## src/rtl/mem_port_arbiter_if.sv

```systemverilog
// Pipeline-to-memory bundle shared by the IF/MEM requesters and the memory port.
// slave = arbiter view, master = pipeline plus memory model view.
interface mem_port_arbiter_if #(
  parameter int ADDR_WIDTH = 32,
  parameter int DATA_WIDTH = 64
);
  logic                  if_req;
  logic [ADDR_WIDTH-1:0] if_addr;
  logic                  if_gnt;
  logic                  if_rvalid;
  logic [31:0]           if_rdata;

  logic                  dm_req;
  logic                  dm_we;
  logic [ADDR_WIDTH-1:0] dm_addr;
  logic [DATA_WIDTH-1:0] dm_wdata;
  logic [2:0]            dm_width;
  logic                  dm_gnt;
  logic                  dm_rvalid;
  logic [DATA_WIDTH-1:0] dm_rdata;

  logic                  mem_req;
  logic                  mem_we;
  logic [ADDR_WIDTH-1:0] mem_addr;
  logic [DATA_WIDTH-1:0] mem_wdata;
  logic [2:0]            mem_width;
  logic                  mem_ack;
  logic                  mem_rvalid;
  logic [DATA_WIDTH-1:0] mem_rdata;

  logic                  if_stall;
  logic                  mem_stall;

  modport slave (
    input  if_req, if_addr,
    input  dm_req, dm_we, dm_addr, dm_wdata, dm_width,
    input  mem_ack, mem_rvalid, mem_rdata,
    output if_gnt, if_rvalid, if_rdata,
    output dm_gnt, dm_rvalid, dm_rdata,
    output mem_req, mem_we, mem_addr, mem_wdata, mem_width,
    output if_stall, mem_stall
  );

  modport master (
    output if_req, if_addr,
    output dm_req, dm_we, dm_addr, dm_wdata, dm_width,
    output mem_ack, mem_rvalid, mem_rdata,
    input  if_gnt, if_rvalid, if_rdata,
    input  dm_gnt, dm_rvalid, dm_rdata,
    input  mem_req, mem_we, mem_addr, mem_wdata, mem_width,
    input  if_stall, mem_stall
  );
endinterface

```

## src/rtl/mem_port_arbiter.sv

```systemverilog
// Purpose: arbitrates IF fetch vs MEM load/store onto one memory port, one transaction in flight; ARB_STARVE_GUARD_EN adds fetch anti-starvation.
// Latency: gnt in IDLE cycle N, mem_req from N+1, rvalid passes mem_rvalid through combinationally (N+1 earliest).
// Backpressure: requests wait (stall high) until IDLE grants them; mem_req holds until mem_ack.
module mem_port_arbiter #(
  parameter int ADDR_WIDTH = 32,
  parameter int DATA_WIDTH = 64,
  parameter int STARVE_MAX = 4
) (
  input logic               clk,
  input logic               rst,
  mem_port_arbiter_if.slave bus
);

  typedef enum logic [1:0] {ST_IDLE, ST_ISSUE, ST_WAIT} state_e;
  typedef enum logic [1:0] {OWN_NONE, OWN_IF, OWN_DM} owner_e;

  typedef struct packed {
    logic                  we;
    logic [ADDR_WIDTH-1:0] addr;
    logic [DATA_WIDTH-1:0] wdata;
    logic [2:0]            width;
  } txn_t;

  state_e state_q, state_d;
  owner_e owner_q, owner_d;
  txn_t   txn_q, txn_d;

  logic grant_if;
  logic grant_dm;
  logic complete;
  logic issue;
  logic fetch_priority;

`ifdef ARB_STARVE_GUARD_EN
  localparam int unsigned CntW = $clog2(STARVE_MAX + 1);

  logic [CntW-1:0] starve_cnt_q, starve_cnt_d;

  assign fetch_priority = bus.if_req && (starve_cnt_q == CntW'(STARVE_MAX));

  // Only dm grants that actually bypassed a waiting fetch count towards starvation.
  always_comb begin
    starve_cnt_d = starve_cnt_q;
    if (grant_if) begin
      starve_cnt_d = '0;
    end else if (grant_dm) begin
      if (!bus.if_req) begin
        starve_cnt_d = '0;
      end else if (starve_cnt_q != CntW'(STARVE_MAX)) begin
        starve_cnt_d = starve_cnt_q + 1'b1;
      end
    end
  end

  always_ff @(posedge clk or posedge rst) begin
    if (rst) begin
      starve_cnt_q <= '0;
    end else begin
      starve_cnt_q <= starve_cnt_d;
    end
  end
`else
  assign fetch_priority = 1'b0;
`endif

  always_comb begin
    state_d  = state_q;
    owner_d  = owner_q;
    txn_d    = txn_q;
    grant_if = 1'b0;
    grant_dm = 1'b0;
    complete = 1'b0;
    issue    = 1'b0;
    case (state_q)
      ST_IDLE: begin
        if (!rst) begin
          if (bus.dm_req && !fetch_priority) begin
            grant_dm    = 1'b1;
            txn_d.we    = bus.dm_we;
            txn_d.addr  = bus.dm_addr;
            txn_d.wdata = bus.dm_wdata;
            txn_d.width = bus.dm_width;
            owner_d     = OWN_DM;
            state_d     = ST_ISSUE;
          end else if (bus.if_req) begin
            grant_if    = 1'b1;
            txn_d.we    = 1'b0;
            txn_d.addr  = bus.if_addr;
            txn_d.wdata = '0;
            txn_d.width = 3'b010;
            owner_d     = OWN_IF;
            state_d     = ST_ISSUE;
          end
        end
      end
      ST_ISSUE: begin
        issue = 1'b1;
        if (bus.mem_ack) begin
          if (bus.mem_rvalid) begin
            complete = 1'b1;
            owner_d  = OWN_NONE;
            state_d  = ST_IDLE;
          end else begin
            state_d = ST_WAIT;
          end
        end
      end
      ST_WAIT: begin
        if (bus.mem_rvalid) begin
          complete = 1'b1;
          owner_d  = OWN_NONE;
          state_d  = ST_IDLE;
        end
      end
      default: begin
        owner_d = OWN_NONE;
        state_d = ST_IDLE;
      end
    endcase
  end

  always_ff @(posedge clk or posedge rst) begin
    if (rst) begin
      state_q <= ST_IDLE;
      owner_q <= OWN_NONE;
      txn_q   <= '0;
    end else begin
      state_q <= state_d;
      owner_q <= owner_d;
      txn_q   <= txn_d;
    end
  end

  assign bus.if_gnt    = grant_if;
  assign bus.dm_gnt    = grant_dm;

  assign bus.mem_req   = issue;
  assign bus.mem_we    = txn_q.we;
  assign bus.mem_addr  = txn_q.addr;
  assign bus.mem_wdata = txn_q.wdata;
  assign bus.mem_width = txn_q.width;

  // Completion is routed only to the requester that owns the transaction.
  assign bus.if_rvalid = complete && (owner_q == OWN_IF);
  assign bus.dm_rvalid = complete && (owner_q == OWN_DM);
  assign bus.if_rdata  = bus.if_rvalid ? bus.mem_rdata[31:0] : 32'd0;
  assign bus.dm_rdata  = bus.dm_rvalid ? bus.mem_rdata : '0;

  assign bus.if_stall  = bus.if_req && !bus.if_rvalid;
  assign bus.mem_stall = bus.dm_req && !bus.dm_rvalid;

  cfg_starve_max_a: assert property (@(posedge clk) STARVE_MAX > 0);
  one_rvalid_a: assert property (@(posedge clk) disable iff (rst) !(bus.if_rvalid && bus.dm_rvalid));

endmodule

```

## src/flat_wrapper.sv

```systemverilog
// flat-port wrapper written by rule: the top's interface ports become plain ports
module mem_port_arbiter_flat 
#(
  parameter int ADDR_WIDTH = 32,
  parameter int DATA_WIDTH = 64,
  parameter int STARVE_MAX = 4
)
  (clk, rst, bus_if_req, bus_if_addr, bus_dm_req, bus_dm_we, bus_dm_addr, bus_dm_wdata, bus_dm_width, bus_mem_ack, bus_mem_rvalid, bus_mem_rdata, bus_if_gnt, bus_if_rvalid, bus_if_rdata, bus_dm_gnt, bus_dm_rvalid, bus_dm_rdata, bus_mem_req, bus_mem_we, bus_mem_addr, bus_mem_wdata, bus_mem_width, bus_if_stall, bus_mem_stall);
  mem_port_arbiter_if #(.ADDR_WIDTH(ADDR_WIDTH), .DATA_WIDTH(DATA_WIDTH)) bus_i ();
  input logic clk;
  input logic rst;
  input wire logic [$bits(bus_i.if_req)-1:0] bus_if_req;
  input wire logic [$bits(bus_i.if_addr)-1:0] bus_if_addr;
  input wire logic [$bits(bus_i.dm_req)-1:0] bus_dm_req;
  input wire logic [$bits(bus_i.dm_we)-1:0] bus_dm_we;
  input wire logic [$bits(bus_i.dm_addr)-1:0] bus_dm_addr;
  input wire logic [$bits(bus_i.dm_wdata)-1:0] bus_dm_wdata;
  input wire logic [$bits(bus_i.dm_width)-1:0] bus_dm_width;
  input wire logic [$bits(bus_i.mem_ack)-1:0] bus_mem_ack;
  input wire logic [$bits(bus_i.mem_rvalid)-1:0] bus_mem_rvalid;
  input wire logic [$bits(bus_i.mem_rdata)-1:0] bus_mem_rdata;
  output wire logic [$bits(bus_i.if_gnt)-1:0] bus_if_gnt;
  output wire logic [$bits(bus_i.if_rvalid)-1:0] bus_if_rvalid;
  output wire logic [$bits(bus_i.if_rdata)-1:0] bus_if_rdata;
  output wire logic [$bits(bus_i.dm_gnt)-1:0] bus_dm_gnt;
  output wire logic [$bits(bus_i.dm_rvalid)-1:0] bus_dm_rvalid;
  output wire logic [$bits(bus_i.dm_rdata)-1:0] bus_dm_rdata;
  output wire logic [$bits(bus_i.mem_req)-1:0] bus_mem_req;
  output wire logic [$bits(bus_i.mem_we)-1:0] bus_mem_we;
  output wire logic [$bits(bus_i.mem_addr)-1:0] bus_mem_addr;
  output wire logic [$bits(bus_i.mem_wdata)-1:0] bus_mem_wdata;
  output wire logic [$bits(bus_i.mem_width)-1:0] bus_mem_width;
  output wire logic [$bits(bus_i.if_stall)-1:0] bus_if_stall;
  output wire logic [$bits(bus_i.mem_stall)-1:0] bus_mem_stall;
  assign bus_i.if_req = bus_if_req;
  assign bus_i.if_addr = bus_if_addr;
  assign bus_i.dm_req = bus_dm_req;
  assign bus_i.dm_we = bus_dm_we;
  assign bus_i.dm_addr = bus_dm_addr;
  assign bus_i.dm_wdata = bus_dm_wdata;
  assign bus_i.dm_width = bus_dm_width;
  assign bus_i.mem_ack = bus_mem_ack;
  assign bus_i.mem_rvalid = bus_mem_rvalid;
  assign bus_i.mem_rdata = bus_mem_rdata;
  assign bus_if_gnt = bus_i.if_gnt;
  assign bus_if_rvalid = bus_i.if_rvalid;
  assign bus_if_rdata = bus_i.if_rdata;
  assign bus_dm_gnt = bus_i.dm_gnt;
  assign bus_dm_rvalid = bus_i.dm_rvalid;
  assign bus_dm_rdata = bus_i.dm_rdata;
  assign bus_mem_req = bus_i.mem_req;
  assign bus_mem_we = bus_i.mem_we;
  assign bus_mem_addr = bus_i.mem_addr;
  assign bus_mem_wdata = bus_i.mem_wdata;
  assign bus_mem_width = bus_i.mem_width;
  assign bus_if_stall = bus_i.if_stall;
  assign bus_mem_stall = bus_i.mem_stall;
  mem_port_arbiter #(.ADDR_WIDTH(ADDR_WIDTH), .DATA_WIDTH(DATA_WIDTH), .STARVE_MAX(STARVE_MAX)) u_core (.clk(clk), .rst(rst), .bus(bus_i));
endmodule
```

## config.mk

```make
export PLATFORM = asap7
export DESIGN_NAME = mem_port_arbiter_flat
export DESIGN_NICKNAME = d
export VERILOG_FILES = /design/src/rtl/mem_port_arbiter_if.sv /design/src/rtl/mem_port_arbiter.sv /design/src/flat_wrapper.sv
export SDC_FILE = /design/constraint.sdc
export NUM_CORES = 1
export LEC_CHECK = 0
export BUFFER_PORTS_ARGS = -buffer_cell BUFx2_ASAP7_75t_R
export CAP_MARGIN = 20
export CORE_MARGIN = 1
export CORE_UTILIZATION = 48
export CORNER = TC
export DETAILED_ROUTE_END_ITERATION = 12
export PLACE_DENSITY = 0.88
export SLEW_MARGIN = 20
export SYNTH_ARGS = -nofsm -noshare
export SYNTH_HDL_FRONTEND = slang
export SYNTH_SLANG_ARGS = --single-unit
```

## constraint.sdc

```tcl
# times in ps, capacitances in fF
create_clock -name clk -period 670 [get_ports clk]
set_input_delay 67 -clock clk [delete_from_list [all_inputs] [get_ports clk]]
set_output_delay 67 -clock clk [all_outputs]
set_load 0.5 [all_outputs]
```

# Yosys cells after proc, flatten, opt, wreduce, memory -nomap -nowiden
# Cells that the tools add are included.
# totals
inputBits,202
out_inout_bits,203
register_bits,104
elab_cells,53
# op_classes
n_mux,27
n_reduce_logical,11
eq_ne,8
bitwise,1
# ops
cell,count
100-bit 2-to-1 mux,2
64-bit 2-to-1 mux,1
32-bit 2-to-1 mux,1
2-bit 2-to-1 mux,10
2-bit one-hot mux with 3 select lines,2
1-bit 2-to-1 mux,10
2-bit != test (second input constant),3
3-bit AND reduction,2
2-bit by 1-bit == test with 1-bit output (second input constant),2
2-bit == test (second input constant),2
1-bit logical AND,4
4-bit AND reduction,1
3-bit != test (second input constant),1
1-bit logical NOT,2
2-bit logical NOT,1
1-bit one-hot mux with 2 select lines,1
2-bit nonzero test,1
1-bit NOT,1

# Logic depth before layout (Yosys ltp)
# Gate-level depths: netlist of run 1.
# depth
ltp_word,6
ltp_mapped,7
ltp_nobuf,4

# Worst setup path before layout of run 1
# OpenSTA, ideal clock, no wires.
# synth_timing
path_type,input to output
from,in rst
to,out bus_dm_gnt
slack_ps,277.0
path_stages,3
n_path_buf,1
arrival_time_ps,326.0
required_ps,603.0
path_cell_list,INVx2 > AND4x1 > BUFx2
# synth_between
elab_chain_cells,2
# synth_lines
item,line_no,source
start: declaration,flat_wrapper.sv:11,input logic rst;
1-bit 2-to-1 mux,mem_port_arbiter.sv:76,if (!rst) begin
1-bit 2-to-1 mux,mem_port_arbiter.sv:74,case (state_q)
end: declaration,flat_wrapper.sv:25,output wire logic [$bits(bus_i.dm_gnt)-1:0] bus_dm_gnt;
# No other way between the ends.

# Final worst setup path of run 1
# layout_timing
from,reg u_core.state_q[0]
to,out bus_dm_rdata[47]
# layout_between
elab_chain_cells,4
# layout_lines
item,line_no,source
start: declaration,mem_port_arbiter.sv:24,"state_e state_q, state_d;"
start signal: assignment,mem_port_arbiter.sv:128,state_q <= state_d;
2-bit == test / 2-bit by 1-bit == test with 1-bit output (equally long branches),mem_port_arbiter.sv:74,
1-bit one-hot mux with 2 select lines (*),mem_port_arbiter.sv:74,
1-bit logical AND (*),mem_port_arbiter.sv:145,assign bus.dm_rvalid = complete && (owner_q == OWN_DM);
64-bit 2-to-1 mux (*),mem_port_arbiter.sv:147,assign bus.dm_rdata = bus.dm_rvalid ? bus.mem_rdata : '0;
end: declaration,flat_wrapper.sv:27,output wire logic [$bits(bus_i.dm_rdata)-1:0] bus_dm_rdata;
# Mark *: on every way between the ends. The rest lies on a longest branch, timed or not.

==> results of run 1 <==
[per-layer routing]
layer | GRT usage [%] | routed length [um] | vias to the layer above
M3 | 23.44 | 1065 | 621
M2 | 23.81 | 725 | 3514
M6 | 0 | 0 | 0
M5 | 6.890 | 214 | 0
M7 | 0 | 0 | -
M4 | 5.329 | 298 | 224
M1 | - | - | 2661
[logic make-up after synthesis]
logic type	Yosys count	synth area share, %
AND/OR/NAND/NOR	178	20.21
buffers and inverters	148	10.97
AO/OA/AOI/OAI	140	19.94
flip-flops	104	48.62
XOR/XNOR	1	0.1978
other	1	0.05395
[layout by cell type, fill, tap and decap left out, types with 2 or more instances in the layout]
master,instances
AND2x4,8
BUFx16f,2
AO22x2,20
INVx3,2
AO21x1,32
BUFx3,3
OA211x2,2
AO22x1,47
TIEHIx1,104
DFFASRHQNx1,104
OR3x1,3
OR2x2,34
INVx4,2
AND2x2,122
BUFx2,404
OA21x2,36
AND3x1,3
BUFx4,9
INVx1,107
NOR2x1,4
[power by group through the flow]
stage / clock network (mW) / registers, mW / logic (mW)
floorplan: 0 / 0.255 / 0.145
global placement: 0 / 0.258 / 0.238
detailed placement: 0 / 0.259 / 0.240
CTS: 0.108 / 0.254 / 0.241
global route: 0.114 / 0.256 / 0.254
finish: 0.107 / 0.253 / 0.241
[sequential cells by signal, indices dropped and copies added (netlist names)]
name	cells
u_core.owner_q	2
u_core.bus.mem_addr	32
u_core.bus.mem_width	3
u_core.bus.mem_wdata	64
u_core.bus.mem_we	1
u_core.state_q	2
[path summary, 6_finish.rpt]
check / depth (start not counted) / slack, ps / start / end
setup / recovery: 5 / 196 / u_core.state_q[0] / bus_dm_rdata[47]
hold / removal: 2 / 12 / bus_dm_wdata[41] / u_core.bus.mem_wdata[41]
setup reg to reg: 4 / 291 / u_core.state_q[0] / u_core.bus.mem_wdata[8]
hold reg to reg: 2 / 68 / u_core.bus.mem_we / u_core.bus.mem_we
max in group asynchronous: 5 / 492 / rst / u_core.bus.mem_wdata[10]
min in group asynchronous: 2 / 22 / rst / u_core.bus.mem_addr[2]
[through the flow]
step | cells | instance area, um2
after CTS | 1154 | 116.2
final | 1156 | 116.8
after floorplan | 675 | 85.58
after detailed placement | 1138 | 114.1
after global placement | 1138 | 114.1
after global routing | 1156 | 116.8
[final cells by class]
cell class,instances,share of cell area (%)
sequential,104,33.75
inverter,109,4.131
multi-input combinational,319,28.00
clock buffer,11,1.111
tie,104,3.894
tap,94,2.346
clock inverter,5,0.6614
timing repair buffer,410,26.11
==> results.cfg, run 1 <==
[status]
status = finished, final reports clean

[timing]
fin_crit_sh_pct = 70.69
min_period_ps = 473.6
max_slew.worst_pin.slew_ps = 232.4
clock.fmax_mhz = 2111
setup_viol_count_final = 0
final-hold-violation-count = 0
max_slew_margin_pct = 27.38
rsz0062_at_grt = no
setup_tns_ps = 0
skew_ps = 3.549
slew_viol_final = 0
hold_ws_ps = 12.45
worst_slack_ps = 196.4

[clock_tree]
ctsHoldBuffers = 0
clk_pin_slew_worst_paths_ps = 32
cts_made_buffers = 9
cts_tree = done
cts_max_level = 3
cts-resized-gates = 0
postCtsSetupBuffers = 0
worstSkewPairLatency_ps = 66
cts_root_buffer = BUFx4
clkSinkCount = 104
clockBufferDepth = 2

[global_route]
grt_pass1_wl_um = 3433
globalRouteOverflowTotal = 0
grt_max_degree = 74
grt_pass1_vias = 6447
track_usage_pct = 12.03

[placement]
gp_congestion = 0.5710
io_buffers = 404
place_ws_ps = 266.7
hpwl_um = 1874

[logic_synthesis]
yosys-top-cells-area = DFFASRHQNx1, AND2x2, AO22x1
ys_warn_count = 1
synth.ff_latch_count = 104
synthTopCellsByCount = AND2x2, INVx1, DFFASRHQNx1
netlist_area_um2 = 81.08
post-synth-top-count-cell = AND2x2
ys.flop_type = DFFASRHQNx1
yosysTopAreaCell = DFFASRHQNx1
synth-async-reset-ratio_pct = 100.0
synthCells = 572
syn_avg_cell_area_um2 = 0.1417
synth_cell_type_count = 28
synth-seq-area-share_pct = 48.62
yosys.area.top_type_share_pct = 48.62

[pwr]
p_leak_nw = 93.86
ir_worst_vdd_uv = 1859
p_per_area_nw_per_um2 = 5151
p_seq_share_pct = 42.1
power.clock.fraction_pct = 17.8
combPwrFrac_pct = 40.1
power.total_mw = 0.6018
net-switching-power_mw = 0.1891
intPower_mw = 0.4126
power.share.switching_pct = 31.43

[final_layout]
final_nets = 1259
syn_to_final_growth_pct = 44.09
antenna_cells = 0
fillCellCount = 850
multi_input_comb_area_um2 = 32.72
layout-drive-gt1-share_pct = 61.49
fin_util_pct = 71.04
register_area_um2 = 39.42

[critical_path]
endpoint_kind = output pin
worstPathArrival_ps = 407
slowest_delay_ps = 109
crit_fanout = 66
cp-start-kind = flop
cp_cell_sequence = INVx3, AND3x1, OA21x2, AND2x2, BUFx2
required_ps = 603
crit_buf_inv = 2
cpMaxStageDelayCell = OA21x2
critPathKind = reg2out
critical_path.top_delay_family = compound AO/OA/AOI/OAI gates

[floorplan]
die_x_um = 15.00
die_area_um2 = 224.9
coreArea_um2 = 164.5
die_y_um = 15.00
placementRows = 47
start_util_pct = 49.30
ios = 405

[routing]
viasPerCell = 6.073
vias = 7020
drt_first_pass_iters = 4
postRouteAntennaNets = 0
initialDrtViolationCount = 205
routed_wl_um = 2304
wl_per_cell_um = 1.993
drc = 0

[flow_run]
maxCapViolCount = 0

[hold_path]
hold_path.class = in2reg
Note: power is estimated with default switching activity, not from simulation.
==> run 2: changes to the inputs <==
- CORE_UTILIZATION: 48 -> 45
- PLACE_DENSITY: 0.88 -> 0.84
- clock period: 670 -> 480 ps (I/O delays scaled with it)
==> results.cfg, run 2 (synthesis results as in run 1) <==
[floorplan]
die_area_um2 = 237.8
placementRows = 49
coreArea_um2 = 177.2
start_util_pct = 45.76
die_x_um = 15.42
ios = 405
die_y_um = 15.42

[timing]
max_slew_margin_pct = 36.17
clock.fmax_mhz = 2306
setup_tns_ps = 0
max_slew.worst_pin.slew_ps = 204.3
skew_ps = 3.018
fin_crit_sh_pct = 90.34
slew_viol_final = 0
final-hold-violation-count = 0
rsz0062_at_grt = no
setup_viol_count_final = 0
min_period_ps = 433.6

[flow_run]
maxCapViolCount = 0

[routing]
vias = 7380
postRouteAntennaNets = 0
drt_first_pass_iters = 3
wl_per_cell_um = 1.958
wl_m3_um = 1132
drc = 0
viasPerCell = 6.015
dr_wl_m4_um = 320
m2Wirelength_um = 748
initialDrtViolationCount = 151
routed_wl_um = 2403

[placement]
hpwl_um = 1882
gp_congestion = 0.5918
placed_cells = 1145
io_buffers = 404

[pwr]
power.clock.fraction_pct = 17.8
power.share.switching_pct = 30.85
p_seq_share_pct = 41.5
p_leak_nw = 98.31
ir_worst_vdd_uv = 2266
p_per_area_nw_per_um2 = 7022
net-switching-power_mw = 0.2630
intPower_mw = 0.5894
combPwrFrac_pct = 40.6

[clock_tree]
clkSinkCount = 104
cts_root_buffer = BUFx4
worstSkewPairLatency_ps = 65
cts_tree = done
cts_max_level = 3
cts_made_buffers = 9
postCtsSetupBuffers = 0
clk_pin_slew_worst_paths_ps = 36
clockBufferDepth = 2

[final_layout]
stdcell_count = 1227
largest_register_ffs = 64
antenna_cells = 0
fillCellCount = 920
final_cell_mix = BUFx2, AND2x2, INVx1
layout-drive-gt1-share_pct = 63.77
syn_to_final_growth_pct = 49.72
final_nets = 1327
layout_commonest_cell = BUFx2

[critical_path]
slowest_delay_ps = 100
critPathKind = reg2out
cpMaxStageDelayCell = DFFASRHQNx1
required_ps = 432
crit_fanout = 34
endpoint_kind = output pin
worstPathArrival_ps = 386
cp-start-kind = flop
cp_cell_sequence = INVx3, AND3x1, OA21x2, BUFx6f, AND2x2, BUFx2

[global_route]
grt_pass1_vias = 7105
track_usage_pct = 12.12
grt_max_degree = 106
globalRouteOverflowTotal = 0
grt_pass1_wl_um = 3712

[status]
status = finished, final reports clean

[hold_path]
hold_path.class = in2reg
run 2: changes by cell type in the layout (fill, tap and decap cells not counted), sizes merged:
cell and delta:
CKINVDC -1, BUF +69, INV -1
run 2: per-layer routing:
metal,track usage (%),part of all wire [%]
M2,23.19,31
M7,0,0
M4,6.032,13
M5,6.455,8.4
M3,24.09,47
M6,0,0
run 2: path summary, 6_finish.rpt:
| path | start | to | slack, ps | depth (start not counted) |
|---|---|---|---|---|
| max in group asynchronous | rst | u_core.bus.mem_wdata[7] | 389 | 3 |
| max reg2reg | u_core.state_q[0] | u_core.bus.mem_width[0] | 157 | 3 |
| max | u_core.state_q[0] | bus_dm_rdata[23] | 46 | 6 |
| min in group asynchronous | rst | u_core.owner_q[1] | 28 | 3 |
| min | bus_dm_wdata[14] | u_core.bus.mem_wdata[14] | 8 | 3 |
| min reg2reg | u_core.bus.mem_wdata[63] | u_core.bus.mem_wdata[63] | 68 | 2 |
run 2: repair_timing:
action                    in CTS  in global routing
hold buffers                  67                  0
gates resized for setup        0                  0
hold endpoints to repair      67                  0
run 2: worst max-delay path, delay by kind of cell (launching register included):
| family | cells | cell delay (ps) |
|---|---|---|
| buffers and inverters | 3 | 83 |
| and+or+nand+nor | 2 | 62 |
| DFF | 1 | 100 |
| AOI/OAI and AO/OA | 1 | 66 |
run 2: metrics by stage:
stage	setup WS (ps)	hold WS, ps	cell area [um2]	util (%)	power (mW)
finish	46.37	7.958	121.4	68.52	0.8524
global route	28.04	4.856	121.4	68.52	0.8852
CTS	46.24	6.492	121.4	68.52	0.8549
detailed placement	124.3	69.88	114.6	64.69	0.6965
global placement	127.9	69.96	114.6	64.69	0.6927
floorplan	109.4	54.38	85.58	-	0.5584
run 2: area by class of cell:
type                            count  area, um2  area share, %
Tie cell                          104      4.549          3.747
Tap cell                           98      2.858          2.354
Sequential cell                   104      39.42          32.48
Clock inverter                      3     0.3645         0.3003
Multi-Input combinational cell    319      32.72          26.95
Timing Repair Buffer              478      35.12          28.93
Clock buffer                       12      1.531          1.261
Inverter                          109      4.826          3.976
run 2: power groups by stage:
stage	combinational [mW]	sequential (mW)	clock (mW)
global placement	0.333	0.359	0
detailed placement	0.335	0.361	0
global route	0.366	0.357	0.162
floorplan	0.203	0.356	0
CTS	0.347	0.354	0.154
finish	0.346	0.354	0.152
==> run 3: changes to the inputs <==
- ABC_AREA: default -> 1
- CORE_UTILIZATION: 45 -> 46
==> results.cfg, run 3 <==
[floorplan]
ios = 405
coreArea_um2 = 178.6
start_util_pct = 47.17
die_x_um = 15.53
placementRows = 49
die_area_um2 = 241.2
die_y_um = 15.53

[critical_path]
reg2reg_from = u_core.state_q[1]
critical_path.top_delay_family = simple AND/OR/NAND/NOR gates
rrSetupSlack_ps = 147
rr_endpoint = u_core.bus.mem_addr[27]
crit_buf_inv = 2
worstPathArrival_ps = 384
required_ps = 432
critPathKind = reg2out
slowest_delay_ps = 94
cp_cell_sequence = XNOR2x1, INVx2, NAND2x2, NOR2x1, AND2x2, BUFx2
endpoint_kind = output pin
r2r_cells = 5
cpMaxStageDelayCell = NOR2x1
cp-start-kind = flop
crit_fanout = 34

[clock_tree]
cts-resized-gates = 0
cts_root_buffer = BUFx4
clkSinkCount = 104
worstSkewPairLatency_ps = 66
clk_pin_slew_worst_paths_ps = 32
cts_made_buffers = 9
postCtsSetupBuffers = 0
clockBufferDepth = 2
cts_tree = done
cts_max_level = 3

[logic_synthesis]
synth_cell_type_count = 23
synth-async-reset-ratio_pct = 100.0
synthTopCellsByCount = INVx1, AND2x2, DFFASRHQNx1
ys.flop_type = DFFASRHQNx1
ys_warn_count = 1
syn_avg_cell_area_um2 = 0.1314
yosys.area.top_type_share_pct = 46.80
post-synth-top-count-cell = INVx1
synth.ff_latch_count = 104
synthCells = 641
yosysTopAreaCell = DFFASRHQNx1
netlist_area_um2 = 84.24
yosys-top-cells-area = DFFASRHQNx1, AND2x2, OAI22x1
synth-seq-area-share_pct = 46.80

[timing]
max_slew_margin_pct = 30.42
final-hold-violation-count = 0
fin_crit_sh_pct = 90.06
max_slew.worst_pin.slew_ps = 222.6
setup_viol_count_final = 0
slew_viol_final = 0
skew_ps = 2.952
worst_slack_ps = 47.69
rsz0062_at_grt = no
clock.fmax_mhz = 2313
min_period_ps = 432.3
setup_tns_ps = 0

[placement]
dpl-instance-area_um2 = 118.2
hpwl_um = 1920
place_ws_ps = 126.7
io_buffers = 404
gp_congestion = 0.6070
placed_cells = 1216

[hold_path]
min_delay_path_depth = 4
hp-start = bus_dm_wdata[46]
whs_endpoint = u_core.bus.mem_wdata[46]
hold_path.class = in2reg

[routing]
viasPerCell = 5.826
routed_wl_um = 2435
m2Wirelength_um = 766
vias = 7562
drc = 0
wl_per_cell_um = 1.876
wl_m3_um = 1020
drt_first_pass_iters = 3
initialDrtViolationCount = 185
postRouteAntennaNets = 0
dr_wl_m4_um = 424

[pwr]
p_per_area_nw_per_um2 = 8933
p_leak_nw = 98.21
ir_worst_vdd_uv = 2415

[global_route]
grt_max_degree = 68
track_usage_pct = 11.98
globalRouteOverflowTotal = 0
grt_pass1_vias = 7248
grt_pass1_wl_um = 3697

[final_layout]
multi_input_comb_area_um2 = 32.73
final_cell_mix = BUFx2, INVx1, AND2x2
largest_register_ffs = 64
fillCellCount = 898
fin_area_um2 = 124.8
layout_commonest_cell = BUFx2
register_area_um2 = 39.42
layout-drive-gt1-share_pct = 55.33
antenna_cells = 0
stdcell_count = 1298
syn_to_final_growth_pct = 48.18
final_nets = 1398

[flow_run]
maxCapViolCount = 0

[status]
status = finished, final reports clean
## run 3: cell types whose count changed in the layout (fill, tap and decap cells not counted), moves of 8 or more
cell     delta
INVx1      +69
AO22x2     -20
AO22x1     -47
OAI22x1    +67
NAND2x1    +36
AND2x4      -8
OR2x2      -34
## run 3: repair_timing
action | CTS | global route
hold buffers | 67 | 0
hold endpoints to repair | 67 | 0
setup endpoints to repair | 0 | 0
## run 3: power breakdown
group	switching [mW]	internal [mW]	leakage, nW
Sequential	0.0875	0.396	17.7
Combinational	0.216	0.273	78.3
Clock	0.0872	0.0553	2.18
## run 3: cells by family (layout without fill, tap and decap cells)
| family | Yosys count | after routing | share of synthesized area (%) |
|---|---|---|---|
| XOR/XNOR | 1 | 1 | 0.2077 |
| AND/OR/NAND/NOR | 180 | 180 | 19.07 |
| AO/OA/AOI/OAI | 137 | 137 | 19.57 |
| flip-flops | 104 | 104 | 46.80 |
| other | 1 | 104 | 0.05192 |
| buffers and inverters | 218 | 674 | 14.30 |
## run 3: final cells by class
type | instances | area share, %
inverters | 180 | 6.389
repair buffers | 479 | 28.49
clock buffers | 11 | 1.039
well taps | 98 | 2.289
flip-flops and latches | 104 | 31.58
clock inverters | 4 | 0.3504
tie cells | 104 | 3.644
multi-input cells | 318 | 26.22
## run 3: stage by stage
step,power (mW),hold WS [ps],utilization (%)
global route,1.159,2.123,69.89
floorplan,0.7755,50.72,-
detailed placement,0.9696,56.75,66.19
global placement,0.9579,56.35,65.83
CTS,1.119,5.308,69.89
finish,1.115,7.544,69.89
## run 3: worst min-delay path, delay by kind of cell
family,cells,cell delay [ps]
AOI/OAI and AO/OA,1,8
buffers and inverters,3,40
## run 3: layer usage
layer | part of all wire (%) | global-route usage, % | up-vias
M3 | 42 | 20.18 | 665
M5 | 9.2 | 6.886 | 2
M1 | - | - | 2918
M6 | 0 | 0 | 2
M2 | 31 | 24.73 | 3725
M4 | 17 | 8.390 | 250
M7 | 0 | 0 | -
## run 3: how the worst max path moves through the flow
stage	from	to	depth (start not counted)	slack (ps)
floorplan	rst	u_core.bus.mem_addr[0]	1	155
global placement	u_core.state_q[1]	bus_if_rdata[31]	6	133
detailed placement	u_core.state_q[1]	bus_if_rdata[10]	6	127
CTS	u_core.state_q[1]	bus_if_rdata[10]	6	49
global route	u_core.state_q[1]	bus_if_rdata[27]	6	34
finish	u_core.state_q[1]	bus_if_rdata[10]	6	48
